$ cat src/rtl/fp_div_pkg.sv
// rtl/fp_div_pkg.sv - shared types and constants for the FP32 divider issue stage
package fp_div_pkg;

  localparam int DATA_WIDTH = 32;
  localparam int EXP_WIDTH  = 8;
  localparam int MANT_WIDTH = 23;
  localparam int EXP_BIAS   = 127;

  localparam logic [DATA_WIDTH-1:0] CANON_NAN = 32'h7FC0_0000;

  localparam int FLAG_NV = 4;
  localparam int FLAG_DZ = 3;
  localparam int FLAG_OF = 2;
  localparam int FLAG_UF = 1;
  localparam int FLAG_NX = 0;

  typedef enum logic [2:0] {IDLE, LAUNCH, WAIT, DRAIN, DONE} state_t;

  typedef struct packed {
    logic zero;
    logic inf;
    logic nan;
    logic snan;
  } fp_class_t;

  // Sign is irrelevant to class; denormals count as zero (flush-to-zero).
  function automatic fp_class_t fp_classify(input logic [DATA_WIDTH-2:0] x);
    fp_class_t c;
    c.zero = (x[MANT_WIDTH +: EXP_WIDTH] == '0);
    c.inf  = (x[MANT_WIDTH +: EXP_WIDTH] == '1) && (x[MANT_WIDTH-1:0] == '0);
    c.nan  = (x[MANT_WIDTH +: EXP_WIDTH] == '1) && (x[MANT_WIDTH-1:0] != '0);
    c.snan = c.nan && !x[MANT_WIDTH-1];
    return c;
  endfunction

endpackage

$ cat src/rtl/fp_div_ctrl_if.sv
// rtl/fp_div_ctrl_if.sv - operand, divider and writeback signals of the divider issue stage
interface fp_div_ctrl_if;
  import fp_div_pkg::*;

  logic                  in_valid;
  logic                  out_ready;
  logic [DATA_WIDTH-1:0] in_numA;
  logic [DATA_WIDTH-1:0] in_numB;
  logic                  in_flush;
  logic [DATA_WIDTH-1:0] out_div_numA;
  logic [DATA_WIDTH-1:0] out_div_numB;
  logic                  out_div_start;
  logic                  in_div_stall;
  logic [DATA_WIDTH-1:0] in_div_result;
  logic                  out_valid;
  logic                  in_ready;
  logic [DATA_WIDTH-1:0] out_result;
  logic [4:0]            out_fflags;

  modport slave (
    input  in_valid, in_numA, in_numB, in_flush, in_div_stall, in_div_result, in_ready,
    output out_ready, out_div_numA, out_div_numB, out_div_start, out_valid, out_result, out_fflags
  );

  modport master (
    output in_valid, in_numA, in_numB, in_flush, in_div_stall, in_div_result, in_ready,
    input  out_ready, out_div_numA, out_div_numB, out_div_start, out_valid, out_result, out_fflags
  );

endinterface

$ cat src/rtl/fp_div_classify.sv
// rtl/fp_div_classify.sv - special-operand and range bypass decision for FP32 division
// Flag outputs are live only when FP_DIV_FLAGS_EN is defined; otherwise they read zero.
module fp_div_classify
  import fp_div_pkg::*;
(
  input  logic [DATA_WIDTH-1:0] num_a,
  input  logic [DATA_WIDTH-1:0] num_b,
  output logic                  bypass,
  output logic [DATA_WIDTH-1:0] value,
  output logic [4:0]            flags
);

`ifdef FP_DIV_FLAGS_EN
  localparam logic [4:0] FLAG_MASK = 5'h1F;
`else
  localparam logic [4:0] FLAG_MASK = 5'h00;
`endif

  fp_class_t             ca;
  fp_class_t             cb;
  logic                  sign;
  logic signed [9:0]     exp_q;
  logic [DATA_WIDTH-1:0] inf_s;
  logic [DATA_WIDTH-1:0] zero_s;
  logic [4:0]            flags_raw;

  assign ca     = fp_classify(num_a[DATA_WIDTH-2:0]);
  assign cb     = fp_classify(num_b[DATA_WIDTH-2:0]);
  assign sign   = num_a[DATA_WIDTH-1] ^ num_b[DATA_WIDTH-1];
  assign exp_q  = $signed({2'b00, num_a[MANT_WIDTH +: EXP_WIDTH]})
                - $signed({2'b00, num_b[MANT_WIDTH +: EXP_WIDTH]}) + 10'sd127;
  assign inf_s  = {sign, {EXP_WIDTH{1'b1}}, {MANT_WIDTH{1'b0}}};
  assign zero_s = {sign, {(DATA_WIDTH-1){1'b0}}};
  assign flags  = flags_raw & FLAG_MASK;

  always_comb begin
    bypass    = 1'b1;
    value     = CANON_NAN;
    flags_raw = '0;
    if (ca.nan || cb.nan) begin
      flags_raw[FLAG_NV] = ca.snan || cb.snan;
    end else if ((ca.zero && cb.zero) || (ca.inf && cb.inf)) begin
      flags_raw[FLAG_NV] = 1'b1;
    end else if (ca.inf) begin
      value = inf_s;
    end else if (cb.zero) begin
      value              = inf_s;
      flags_raw[FLAG_DZ] = 1'b1;
    end else if (ca.zero || cb.inf) begin
      value = zero_s;
    end else if (exp_q >= 10'sd255) begin
      value              = inf_s;
      flags_raw[FLAG_OF] = 1'b1;
      flags_raw[FLAG_NX] = 1'b1;
    // e==1 with a smaller dividend mantissa normalises down to exponent 0
    end else if (exp_q <= 10'sd0 ||
                 (exp_q == 10'sd1 && num_a[MANT_WIDTH-1:0] < num_b[MANT_WIDTH-1:0])) begin
      value              = zero_s;
      flags_raw[FLAG_UF] = 1'b1;
      flags_raw[FLAG_NX] = 1'b1;
    end else begin
      bypass = 1'b0;
    end
  end

endmodule

$ cat src/rtl/fp_div_ctrl.sv
// rtl/fp_div_ctrl.sv - FP32 divide issue stage: accept, bypass specials, launch divider, hold result
// Optional fflags reporting is enabled by defining FP_DIV_FLAGS_EN.
module fp_div_ctrl
  import fp_div_pkg::*;
(
  input  logic         in_Clk,
  input  logic         in_Rst_N,
  fp_div_ctrl_if.slave bus
);

  state_t                state;
  state_t                state_nx;
  logic [DATA_WIDTH-1:0] op_a;
  logic [DATA_WIDTH-1:0] op_b;
  logic [DATA_WIDTH-1:0] result_q;
  logic [4:0]            fflags_q;
  logic                  bypass;
  logic [DATA_WIDTH-1:0] bypass_value;
  logic [4:0]            bypass_flags;
  logic                  accept;

  // Classification runs on the registered operands during LAUNCH.
  fp_div_classify u_classify (
    .num_a  (op_a),
    .num_b  (op_b),
    .bypass (bypass),
    .value  (bypass_value),
    .flags  (bypass_flags)
  );

  assign accept = bus.in_valid && (state == IDLE) && !bus.in_flush;

  always_comb begin
    state_nx = state;
    case (state)
      IDLE:    if (accept) state_nx = LAUNCH;
      LAUNCH:  if (bus.in_flush) state_nx = IDLE;
               else if (bypass) state_nx = DONE;
               else state_nx = WAIT;
      WAIT:    if (bus.in_flush) state_nx = DRAIN;
               else if (!bus.in_div_stall) state_nx = DONE;
      DRAIN:   if (!bus.in_div_stall) state_nx = IDLE;
      DONE:    if (bus.in_flush || bus.in_ready) state_nx = IDLE;
      default: state_nx = IDLE;
    endcase
  end

  always_ff @(posedge in_Clk or negedge in_Rst_N) begin
    if (!in_Rst_N) begin
      state    <= IDLE;
      op_a     <= '0;
      op_b     <= '0;
      result_q <= '0;
      fflags_q <= '0;
    end else begin
      state <= state_nx;
      if (accept) begin
        op_a <= bus.in_numA;
        op_b <= bus.in_numB;
      end
      if (state == LAUNCH && !bus.in_flush && bypass) begin
        result_q <= bypass_value;
        fflags_q <= bypass_flags;
      end else if (state == WAIT && !bus.in_flush && !bus.in_div_stall) begin
        result_q <= bus.in_div_result;
        fflags_q <= '0;
      end
    end
  end

  assign bus.out_ready     = (state == IDLE);
  assign bus.out_valid     = (state == DONE);
  assign bus.out_div_start = (state == LAUNCH) && !bypass && !bus.in_flush;
  assign bus.out_div_numA  = op_a;
  assign bus.out_div_numB  = op_b;
  assign bus.out_result    = result_q;
  assign bus.out_fflags    = fflags_q;

endmodule
$ cat src/flat_wrapper.sv
// flat-port wrapper written by rule: the top's interface ports become plain ports
module fp_div_ctrl_flat import fp_div_pkg::*;
  (in_Clk, in_Rst_N, bus_in_valid, bus_in_numA, bus_in_numB, bus_in_flush, bus_in_div_stall, bus_in_div_result, bus_in_ready, bus_out_ready, bus_out_div_numA, bus_out_div_numB, bus_out_div_start, bus_out_valid, bus_out_result, bus_out_fflags);
  fp_div_ctrl_if bus_i ();
  input  logic in_Clk;
  input  logic in_Rst_N;
  input wire logic [$bits(bus_i.in_valid)-1:0] bus_in_valid;
  input wire logic [$bits(bus_i.in_numA)-1:0] bus_in_numA;
  input wire logic [$bits(bus_i.in_numB)-1:0] bus_in_numB;
  input wire logic [$bits(bus_i.in_flush)-1:0] bus_in_flush;
  input wire logic [$bits(bus_i.in_div_stall)-1:0] bus_in_div_stall;
  input wire logic [$bits(bus_i.in_div_result)-1:0] bus_in_div_result;
  input wire logic [$bits(bus_i.in_ready)-1:0] bus_in_ready;
  output wire logic [$bits(bus_i.out_ready)-1:0] bus_out_ready;
  output wire logic [$bits(bus_i.out_div_numA)-1:0] bus_out_div_numA;
  output wire logic [$bits(bus_i.out_div_numB)-1:0] bus_out_div_numB;
  output wire logic [$bits(bus_i.out_div_start)-1:0] bus_out_div_start;
  output wire logic [$bits(bus_i.out_valid)-1:0] bus_out_valid;
  output wire logic [$bits(bus_i.out_result)-1:0] bus_out_result;
  output wire logic [$bits(bus_i.out_fflags)-1:0] bus_out_fflags;
  assign bus_i.in_valid = bus_in_valid;
  assign bus_i.in_numA = bus_in_numA;
  assign bus_i.in_numB = bus_in_numB;
  assign bus_i.in_flush = bus_in_flush;
  assign bus_i.in_div_stall = bus_in_div_stall;
  assign bus_i.in_div_result = bus_in_div_result;
  assign bus_i.in_ready = bus_in_ready;
  assign bus_out_ready = bus_i.out_ready;
  assign bus_out_div_numA = bus_i.out_div_numA;
  assign bus_out_div_numB = bus_i.out_div_numB;
  assign bus_out_div_start = bus_i.out_div_start;
  assign bus_out_valid = bus_i.out_valid;
  assign bus_out_result = bus_i.out_result;
  assign bus_out_fflags = bus_i.out_fflags;
  fp_div_ctrl u_core (.in_Clk(in_Clk), .in_Rst_N(in_Rst_N), .bus(bus_i));
endmodule
$ cat config.mk
export PLATFORM = asap7
export DESIGN_NAME = fp_div_ctrl_flat
export DESIGN_NICKNAME = d
export VERILOG_FILES = /design/src/rtl/fp_div_pkg.sv /design/src/rtl/fp_div_ctrl_if.sv /design/src/rtl/fp_div_classify.sv /design/src/rtl/fp_div_ctrl.sv /design/src/flat_wrapper.sv
export SDC_FILE = /design/constraint.sdc
export NUM_CORES = 1
export LEC_CHECK = 0
export ABC_AREA = 0
export BUFFER_PORTS_ARGS = -buffer_cell BUFx2_ASAP7_75t_R
export CAP_MARGIN = 20
export CELL_PAD_IN_SITES_DETAIL_PLACEMENT = 1
export CELL_PAD_IN_SITES_GLOBAL_PLACEMENT = 2
export CORE_MARGIN = 2
export CORE_UTILIZATION = 37
export CORNER = BC
export CTS_CLUSTER_DIAMETER = 30
export DETAILED_ROUTE_END_ITERATION = 12
export MAX_ROUTING_LAYER = M5
export PLACE_DENSITY = 0.94
export SLEW_MARGIN = 20
export SYNTH_ARGS = -nofsm -noshare
export SYNTH_HDL_FRONTEND = slang
export SYNTH_HIERARCHICAL = 1
export SYNTH_MINIMUM_KEEP_SIZE = 0
export SYNTH_SLANG_ARGS = --single-unit
$ cat constraint.sdc
# times in ps, capacitances in fF
create_clock -name in_Clk -period 1060 [get_ports in_Clk]
set_input_delay 53 -clock in_Clk [delete_from_list [all_inputs] [get_ports in_Clk]]
set_output_delay 53 -clock in_Clk [all_outputs]
set_load 3 [all_outputs]
==> results of run 1 <==
[registers in the layout, indices dropped and copies added, names as in the netlist]
signal	flops
u_core/bus.out_div_numA	32
u_core/bus.out_div_numB	32
u_core/bus.out_fflags	5
u_core/bus.out_result	32
u_core/state	3
[metal layers]
layer  part of all wire  track usage  vias to the layer above
M7                    0            -                        -
M6                    0            -                        0
M5                0.045       0.0222                        0
M4                 0.13       0.0496                       93
M3                 0.44        0.136                      389
M2                 0.38        0.159                     3738
M1                    -            -                     2530
[cell usage after synthesis (all sizes together), types with 6 or more instances]
cell type | number | area share
INV | 153 | 0.075
BUF | 59 | 0.066
XNOR2 | 19 | 0.034
AND2 | 12 | 0.012
DFFASRHQN | 104 | 0.44
OA222 | 32 | 0.063
OR3 | 6 | 0.0062
OA21 | 8 | 0.0091
NOR2 | 73 | 0.072
OAI22 | 6 | 0.0098
MAJ | 11 | 0.016
OR4 | 11 | 0.013
AND4 | 6 | 0.0072
AO21 | 71 | 0.078
OR5 | 6 | 0.0078
OA211 | 11 | 0.014
AND3 | 8 | 0.010
[power by group]
group	switching (mW)	internal, mW
sequential	0.0456	0.253
combinational	0.360	0.339
clock	0.0520	0.0296
total	0.458	0.622
[stage by stage]
| step | total power, mW | cell area, sq um | util | std cells |
|---|---|---|---|---|
| after global routing | 1.12 | 109 | 0.467 | 1047 |
| after CTS | 1.09 | 109 | 0.467 | 1047 |
| after detailed placement | 1.01 | 107 | 0.460 | 1031 |
| after floorplan | 0.891 | 94.9 | - | 771 |
| after global placement | 1.00 | 107 | 0.460 | 1031 |
| final | 1.08 | 109 | 0.467 | 1047 |
[layout make-up]
class | count | share of cell area
Sequential cell | 104 | 0.362
Multi-Input combinational cell | 324 | 0.341
Timing Repair Buffer | 207 | 0.139
Inverter | 153 | 0.0617
Tie cell | 131 | 0.0526
Tap cell | 112 | 0.0300
Clock buffer | 12 | 0.0114
Clock inverter | 4 | 0.00321
[worst register-to-register path, stage by stage (launching register included)]
cell and delay (ps):
DFFASRHQNx1 47, INVx1 24, XOR2x1 28, NOR2x1 16
OA211x2 30, OR3x1 21, AND2x2 16, OR3x1 23
AND4x2 17, AO31x2 14, AO221x2 30, OR3x2 26
AND3x1 16, NAND2x1 84, OA222x2 54
[worst paths after layout]
kind	cells past startpoint	end	start
min in group asynchronous	1	u_core/bus.out_result[13]	in_Rst_N
hold / removal	2	u_core/bus.out_div_numA[4]	bus_in_numA[4]
setup / recovery	15	bus_out_div_start	u_core/bus.out_div_numA[26]
max in group asynchronous	2	u_core/bus.out_div_numB[26]	in_Rst_N
hold reg to reg	1	u_core/bus.out_fflags[2]	u_core/bus.out_fflags[2]
setup reg to reg	14	u_core/bus.out_result[3]	u_core/bus.out_div_numA[26]
[cell families after synthesis]
logic type,after synthesis,share of synthesized area
adder cells (fa/ha/maj),11,0.0162
flip-flops,104,0.442
AO/OA/AOI/OAI,152,0.211
other,2,0.000980
buffers and inverters,212,0.141
XOR/XNOR,23,0.0420
AND/OR/NAND/NOR,138,0.147
==> flow_metrics.env, run 1 <==
export IMPL_status="finished, final reports clean"
export IMPL_dp_slack_ps=607
export IMPL_arrival_ps=407
export IMPL_cts_tree="done"
export IMPL_power_density_nw_per_um2=9910
export IMPL_crit_slowest_cell="DFFASRHQNx1"
export IMPL_synth_distinct_cells=46
export IMPL_final_common_cell="BUFx2"
export IMPL_cts_max_level=3
export IMPL_post_route_period_util=0.434
export IMPL_cts_buffer_depth=2
export IMPL_clock_latency_ps=52
export IMPL_num_rows=56
export IMPL_m3WireLength_um=1050
export IMPL_grt_pass1_vias=6423
export IMPL_synth_main_ff_cell="DFFASRHQNx1"
export IMPL_synth_seq_cells=104
export IMPL_worstSetupPathType="flip-flop to output pin"
export IMPL_fp_dieArea_sq_um=381
export IMPL_grt_pass1_wl_um=3600
export IMPL_wl_per_cell_um=2.30
export IMPL_yosysSeqAreaShare=0.442
export IMPL_num_antenna_cells=0
export IMPL_areaGrowthSynthToFinish_pct=22.1
export IMPL_cp_required_ps=1007
export IMPL_hold_slack_ps=11.2
export IMPL_path_clk_slew_ps=25
export IMPL_hold_class="primary input to flip-flop"
export IMPL_timing_fmax_mhz=2170
export IMPL_firstDrtPassIters=3
export IMPL_multiInputGateArea_sq_um=37.1
export IMPL_drc=0
export IMPL_maxSlewViolCount=0
export IMPL_syn_area_sq_um=89.2
export IMPL_place_gp_congestion=0.589
export IMPL_cp_buffers_inverters=3
export IMPL_die_width_um=19.5
export IMPL_ctsHoldBuffers=0
export IMPL_worst_slew_pin_transition_ps=202
export IMPL_path_cells="INVx1 > XOR2x1 > NOR2x1 > OA211x2 > OR3x1 > AND2x2 > OR3x1 > AND4x2 > AO31x2 > AO221x2 > OR3x2 > INVx1 > AND4x1 > AND2x2 > BUFx2"
export IMPL_final_seq_area_sq_um=39.4
export IMPL_ant_nets=0
export IMPL_cp_start_kind="flip-flop"
export IMPL_numClockSinks=104
export IMPL_crit_path_max_fanout=7
export IMPL_worst_path_largest_cell_delay_ps=47
export IMPL_fillCellCount=1637
export IMPL_initial_core_util=0.382
export IMPL_drt_iter0_drc=169
export IMPL_postCtsSetupRepairBufs=0
export IMPL_final_cell_mix="BUFx2, INVx1, DFFASRHQNx1, TIEHIx1, NOR2x1"
export IMPL_wl_um=2410
export IMPL_num_io_pins=206
export IMPL_rsz0062_at_grt="no"
export IMPL_skew_ps=5.17
export IMPL_core_area_sq_um=234
export IMPL_nets=1032
export IMPL_die_y_um=19.5
export IMPL_post_cts_resize_count=0
export IMPL_hold_violations=0
export IMPL_drv_cap=0
export IMPL_track_usage=0.0967
export IMPL_ir_drop_uv=2240
export IMPL_async_flop_share=1.00
export IMPL_slew_headroom=0.370
export IMPL_tns_ps=0
export IMPL_leakage_nw=49.9
export IMPL_grt_start_max_net_pins=73
export IMPL_yosysWarnings=34
export IMPL_drive_above_1_share=0.411
export IMPL_r2r_slack_ps=602
export IMPL_setup_violations=0
export IMPL_cts_root_buf="BUFx4"
export IMPL_wl_m2_um=926
export IMPL_avgSynthCellArea_sq_um=0.139
export IMPL_critPathCaptureType="output pin"
export IMPL_viasPerCell=6.45
export IMPL_cts_made_buffers=9
export IMPL_io_buffers=205
export IMPL_fin_ws_ps=600
export IMPL_synth_cells=642
export IMPL_num_vias=6750
export IMPL_crit_family="simple AND/OR/NAND/NOR gates"
export IMPL_m4_length_um=321
export IMPL_hpwlAfterDp_um=1930
export IMPL_grt_ovfl_total=0
export IMPL_fin_crit_ps=460
No activity file was read; power rests on OpenSTA's default activity.
==> inputs of run 2 (changes only) <==
--- a/config.mk
+++ b/config.mk
@@ -5,18 +5,18 @@
 export SDC_FILE = /design/constraint.sdc
 export NUM_CORES = 1
 export LEC_CHECK = 0
-export ABC_AREA = 0
+export ABC_AREA = 1
 export BUFFER_PORTS_ARGS = -buffer_cell BUFx2_ASAP7_75t_R
 export CAP_MARGIN = 20
 export CELL_PAD_IN_SITES_DETAIL_PLACEMENT = 1
 export CELL_PAD_IN_SITES_GLOBAL_PLACEMENT = 2
 export CORE_MARGIN = 2
-export CORE_UTILIZATION = 37
+export CORE_UTILIZATION = 31
 export CORNER = BC
 export CTS_CLUSTER_DIAMETER = 30
 export DETAILED_ROUTE_END_ITERATION = 12
 export MAX_ROUTING_LAYER = M5
-export PLACE_DENSITY = 0.94
+export PLACE_DENSITY = 0.85
 export SLEW_MARGIN = 20
 export SYNTH_ARGS = -nofsm -noshare
 export SYNTH_HDL_FRONTEND = slang
==> constraint.sdc (replaced) <==
# times in ps, capacitances in fF
create_clock -name in_Clk -period 400 [get_ports in_Clk]
set_input_delay 20 -clock in_Clk [delete_from_list [all_inputs] [get_ports in_Clk]]
set_output_delay 20 -clock in_Clk [all_outputs]
set_load 3 [all_outputs]
==> run 2 against run 1 <==
Sequential share of layout area is 9.0 points lower. Sequential power is 150% higher. Combinational power grew to 3.8 times the previous value. Worst setup slack worse by 580 ps. Cell area is 33% higher. Register-to-register slack worse by 580 ps. Flip-flop and latch count stayed put. First-iteration DRC count is 6.5% lower. Global-route usage is 0.057 points lower. Highest routed layer unchanged.
==> flow_metrics.env, run 2 <==
export IMPL_synthDominantCellAreaShare=0.354
export IMPL_synth_area_top_cells="DFFASRHQNx1, INVx1, NOR2x1"
export IMPL_cts_root_buf="BUFx4"
export IMPL_path_cells="INVx1 > INVx2 > NAND2x1 > NAND2x1 > INVx1 > NAND2x1 > AO21x1 > NOR2x2 > NAND2x2 > NAND2x1 > NOR2x1 > NAND2x1 > AOI21x1 > NOR2x1 > NAND2x1 > INVx1 > NOR2x2 > BUFx3 > AOI21x1 > NOR2x1 > OAI21x1"
export IMPL_critPathCaptureType="flip-flop"
export IMPL_final_cells=1520
export IMPL_firstDrtPassIters=4
export IMPL_drive_above_1_share=0.345
export IMPL_dr_max_layer_used="M5"
export IMPL_drv_cap=0
export IMPL_post_route_period_util=0.956
export IMPL_final_common_cell="BUFx2"
export IMPL_r2r_cells=21
export IMPL_die_width_um=22.9
export IMPL_hold_class="primary input to flip-flop"
export IMPL_synth_main_ff_cell="DFFASRHQNx1"
export IMPL_worst_slew_pin_transition_ps=193
export IMPL_skew_ps=5.26
export IMPL_slew_headroom=0.396
export IMPL_cts_max_level=3
export IMPL_crit_path_max_fanout=32
export IMPL_num_vias=9102
export IMPL_core_area_sq_um=351
export IMPL_hold_depth=6
export IMPL_drt_iter0_drc=158
export IMPL_fin_crit_ps=382
export IMPL_hold_slack_ps=2.68
export IMPL_wl_m2_um=1100
export IMPL_yosysMostFrequentCell="INVx1"
export IMPL_fin_area_sq_um=145
export IMPL_initial_core_util=0.317
export IMPL_syn_area_sq_um=111
export IMPL_numPlacedInstances=1335
export IMPL_cp_required_ps=438
export IMPL_crit_slowest_cell="DFFASRHQNx1"
export IMPL_async_flop_share=1.00
export IMPL_drc=0
export IMPL_yosysSeqAreaShare=0.354
export IMPL_wl_per_cell_um=2.13
export IMPL_path_clk_slew_ps=24
export IMPL_m4_length_um=275
export IMPL_synth_seq_cells=104
export IMPL_worst_path_largest_cell_delay_ps=43
export IMPL_power_density_nw_per_um2=24900
export IMPL_track_usage=0.0961
export IMPL_grt_pass1_vias=9069
export IMPL_cp_start_kind="flip-flop"
export IMPL_synth_distinct_cells=37
export IMPL_rsz0062_at_grt="no"
export IMPL_hold_violations=0
export IMPL_num_io_pins=206
export IMPL_timing_fmax_mhz=2620
export IMPL_place_gp_congestion=0.618
export IMPL_numClockSinks=104
export IMPL_num_antenna_cells=0
export IMPL_tns_ps=0
export IMPL_grt_pass1_wl_um=4940
export IMPL_leakage_nw=71.7
export IMPL_r2r_end="u_core/bus.out_result[27]"
export IMPL_yosysWarnings=34
export IMPL_place_area_sq_um=131
export IMPL_grt_start_max_net_pins=67
export IMPL_fp_dieArea_sq_um=527
export IMPL_cts_buffer_depth=2
export IMPL_die_y_um=22.9
export IMPL_setup_violations=0
export IMPL_io_buffers=205
export IMPL_hp_start="bus_in_div_result[4]"
export IMPL_finalCoreUtilization=0.413
export IMPL_worstHoldEndpoint="u_core/bus.out_result[4]"
export IMPL_path_common_cell="NAND2x1"
export IMPL_cts_tree="done"
export IMPL_hpwlAfterDp_um=2360
export IMPL_areaGrowthSynthToFinish_pct=30.2
export IMPL_num_rows=69
export IMPL_ant_nets=0
export IMPL_status="finished, final reports clean"
export IMPL_arrival_ps=420
export IMPL_nets=1479
export IMPL_cts_made_buffers=9
export IMPL_r2r_slack_ps=18
export IMPL_final_cell_mix="BUFx2, INVx1, DFFASRHQNx1, TIEHIx1, NOR2x1"
export IMPL_ir_drop_uv=12100
export IMPL_synth_top_area_cell="DFFASRHQNx1"
export IMPL_avgSynthCellArea_sq_um=0.120
export IMPL_ys_top_cells_by_count="INVx1, DFFASRHQNx1, NOR2x1"
export IMPL_maxSlewViolCount=0
export IMPL_clock_latency_ps=52
export IMPL_worstSetupPathType="flip-flop to flip-flop"
export IMPL_viasPerCell=5.99
export IMPL_synth_cells=928
export IMPL_m3WireLength_um=1690
export IMPL_grt_ovfl_total=0
export IMPL_r2r_start="u_core/bus.out_div_numB[23]"
export IMPL_wl_um=3240
## run 2: cell count changes in the layout (fill, tap and decap cells not counted), moves of 48 or more
| cell | delta |
|---|---|
| AO21x2 | -50 |
| AND3x1 | +62 |
| OAI21x1 | +52 |
| AO21x1 | +48 |
| INVx1 | +70 |
| BUFx2 | +169 |
## run 2: per-stage QoR
stage / setup WS, ps / power, mW
after detailed placement: 12.6 / 3.36
after global placement: 18.1 / 3.34
final: 17.7 / 3.61
after floorplan: 48.8 / 2.98
after CTS: 9.10 / 3.63
after global routing: 1.99 / 3.76
## run 2: cell type report
| cell class | count | area [sq um] |
|---|---|---|
| Sequential cell | 104 | 39.4 |
| Tap cell | 138 | 4.02 |
| Tie cell | 131 | 5.73 |
| Clock buffer | 13 | 1.53 |
| Timing Repair Buffer | 383 | 28.5 |
| Clock inverter | 3 | 0.262 |
| Inverter | 234 | 10.5 |
| Fill cell | 2457 | 206 |
| Multi-Input combinational cell | 514 | 55.0 |
## run 2: cells by family after synthesis
family | Yosys count | synth area share
flip-flops | 104 | 0.354
AO/OA/AOI/OAI | 181 | 0.173
AND/OR/NAND/NOR | 300 | 0.275
XOR/XNOR | 24 | 0.0348
buffers and inverters | 308 | 0.152
other | 2 | 0.000786
adder cells (fa/ha/maj) | 9 | 0.0106
## run 2: metal layers
layer,up-vias,global-route usage
M1,3589,-
M2,4926,0.138
M3,441,0.162
M4,146,0.0307
M5,0,0.0275
M6,0,-
M7,-,-
## run 2: worst max-delay path by stage
stage	start	endpoint	slack, ps	cells after the start
after global placement	u_core/bus.out_div_numA[24]	u_core/bus.out_result[30]	18	20
after detailed placement	u_core/bus.out_div_numB[24]	u_core/bus.out_result[26]	13	20
final	u_core/bus.out_div_numB[23]	u_core/bus.out_result[27]	18	21
after global routing	u_core/bus.out_div_numA[25]	u_core/bus.out_result[5]	2	21
after floorplan	u_core/bus.out_div_numA[24]	u_core/bus.out_result[22]	49	22
after CTS	u_core/bus.out_div_numB[24]	u_core/bus.out_result[26]	9	20
## run 2: timing repair
action,in CTS,in global routing
hold buffers,167,2
endpoints found under the hold margin,111,2
gates resized for setup,0,5
endpoints found under the setup margin,0,26
setup buffers,0,0
## run 2: report_power, final
group	internal [mW]	switching, mW
logic	0.972	1.66
registers	0.667	0.0689
clock network	0.0993	0.141
## run 2: critical path: cells and delay by family, from the launching register on
kind / cells / cell delay [ps]
AO/OA/AOI/OAI: 4 / 68
buffers and inverters: 5 / 99
flip-flops: 1 / 43
AND/OR/NAND/NOR: 12 / 128
==> inputs of run 3 (changes only) <==
--- a/config.mk
+++ b/config.mk
@@ -15,8 +15,10 @@
 export CORNER = BC
 export CTS_CLUSTER_DIAMETER = 30
 export DETAILED_ROUTE_END_ITERATION = 12
+export HOLD_SLACK_MARGIN = 6.0
 export MAX_ROUTING_LAYER = M5
 export PLACE_DENSITY = 0.85
+export REMOVE_ABC_BUFFERS = 1
 export SLEW_MARGIN = 20
 export SYNTH_ARGS = -nofsm -noshare
 export SYNTH_HDL_FRONTEND = slang
==> run 3 against run 2 <==
Global-route usage is 0.37 points higher. Utilization is 2.2 points higher. Sequential power is 0.5% higher. Critical path depth is 2 lower. Clock-buffer cell count is 3 lower. Fmax is 2.5% higher. Via count is 3.9% higher. Total power is 4.1% higher. Non-clock buffer count is 73 higher. Flip-flop and latch count stayed put. Worst setup slack better by 9.3 ps. First-iteration DRC count is 18% higher.
==> flow_metrics.env, run 3 (synthesis gave the netlist of run 2 again) <==
export IMPL_status="finished, final reports clean"
export IMPL_fp_dieArea_sq_um=527
export IMPL_rsz0062_at_grt="no"
export IMPL_cts_tree="done"
export IMPL_drc=0
export IMPL_core_area_sq_um=351
export IMPL_ir_drop_uv=9660
export IMPL_crit_path_max_fanout=32
export IMPL_track_usage=0.0997
export IMPL_nets=1552
export IMPL_dp_slack_ps=7.85
export IMPL_cts_root_buf="BUFx4"
export IMPL_total_power_mw=3.76
export IMPL_clock_latency_ps=54
export IMPL_cp_required_ps=438
export IMPL_viasPerCell=5.94
export IMPL_wl_per_cell_um=2.14
export IMPL_areaGrowthSynthToFinish_pct=37.1
export IMPL_firstDrtPassIters=4
export IMPL_hold_violations=0
export IMPL_num_antenna_cells=0
export IMPL_worstSetupPathType="flip-flop to flip-flop"
export IMPL_power_density_nw_per_um2=24600
export IMPL_fillCellCount=2512
export IMPL_leakage_nw=77.8
export IMPL_ant_nets=0
export IMPL_grt_ovfl_total=0
export IMPL_cp_start_kind="flip-flop"
export IMPL_num_io_pins=206
export IMPL_critPathCaptureType="flip-flop"
export IMPL_timing_fmax_mhz=2680
export IMPL_skew_ps=5.39
export IMPL_final_common_cell="BUFx2"
export IMPL_num_vias=9455
export IMPL_drive_above_1_share=0.391
export IMPL_fin_crit_ps=373
export IMPL_slew_headroom=0.309
export IMPL_maxSlewViolCount=0
export IMPL_wl_m2_um=1270
export IMPL_place_gp_congestion=0.595
export IMPL_path_clk_slew_ps=26
export IMPL_dr_max_layer_used="M5"
export IMPL_grt_start_max_net_pins=67
export IMPL_cts_made_buffers=9
export IMPL_grt_pass1_wl_um=5130
export IMPL_m3WireLength_um=1620
export IMPL_worst_slew_pin_transition_ps=221
export IMPL_fin_ws_ps=27.1
export IMPL_grt_pass1_vias=9305
export IMPL_num_rows=69
export IMPL_cts_max_level=3
export IMPL_numClockSinks=104
export IMPL_die_width_um=22.9
export IMPL_post_route_period_util=0.932
export IMPL_drt_iter0_drc=187
export IMPL_initial_core_util=0.317
export IMPL_hpwlAfterDp_um=2330
export IMPL_wl_um=3400
export IMPL_setup_violations=0
export IMPL_arrival_ps=411
export IMPL_m4_length_um=373
export IMPL_cts_buffer_depth=2
export IMPL_io_buffers=205
export IMPL_die_y_um=22.9
export IMPL_hold_class="primary input to flip-flop"
export IMPL_drv_cap=0
export IMPL_final_cell_mix="BUFx2, INVx1, DFFASRHQNx1, TIEHIx1, NOR2x1"
## run 3: worst max-delay path, stage by stage, from the launching register on
cell and delay (ps):
DFFASRHQNx1 45, INVx2 12, XNOR2x2 32, AOI21x1 12, OAI21x1 13, XOR2x2 29, INVx1 10, NAND2x2 12
NAND2x1 8, NOR2x1 9, NAND2x1 8, AOI21x1 11, NOR2x1 10, NAND2x1 11, INVx2 9, NOR2x2 10
NAND2x2 14, NAND2x2 26, INVx5 36, OAI21x1 20
## run 3: path summary, 6_finish.rpt
check                           cells past startpoint                          to  slack (ps)                         from
worst min-delay path                                5  u_core/bus.out_div_numB[4]           9               bus_in_numB[4]
worst min register to register                      1    u_core/bus.out_fflags[1]          39     u_core/bus.out_fflags[1]
min in group asynchronous                           5    u_core/bus.out_fflags[0]          15                     in_Rst_N
max in group asynchronous                           5  u_core/bus.out_div_numA[6]         331                     in_Rst_N
worst max register to register                     19   u_core/bus.out_result[12]          27  u_core/bus.out_div_numA[26]
worst max-delay path                               19   u_core/bus.out_result[12]          27  u_core/bus.out_div_numA[26]
## run 3: where the power goes
part	switching, mW	total, mW	internal [mW]
clock	0.149	0.230	0.0808
combinational	1.71	2.79	1.07
sequential	0.0738	0.740	0.667
## run 3: layout make-up
type	count	area, sq um	area share
inverter	234	10.6	0.0696
multi-input combinational	514	56.6	0.370
tie	131	5.73	0.0375
timing repair buffer	456	34.5	0.226
tap	138	4.02	0.0264
sequential	104	39.4	0.258
clock inverter	5	0.685	0.00449
clock buffer	10	1.15	0.00755
## run 3: routing by layer
layer	vias up	GRT usage
M1	3723	-
M2	5135	0.161
M5	0	0.0222
M3	492	0.152
M7	-	-
M4	105	0.0383
M6	0	-
## run 3: metrics by stage
stage	std cells	hold slack (ps)	TNS [ps]	cell area, sq um	util
finish	1592	8.70	0	153	0.435
global route	1592	6.22	0	153	0.435
CTS	1578	6.00	0	149	0.425
detailed placement	1335	38.1	0	131	0.373
global placement	1335	37.9	0	131	0.373
floorplan	983	3.10	-5659	111	-
## run 3: timing repair
item,4_1_cts,5_1_grt
setup buffers,0,13
setup endpoints to repair,0,32
endpoints found under the hold margin,130,0
hold buffers,228,0
resized for setup,0,25
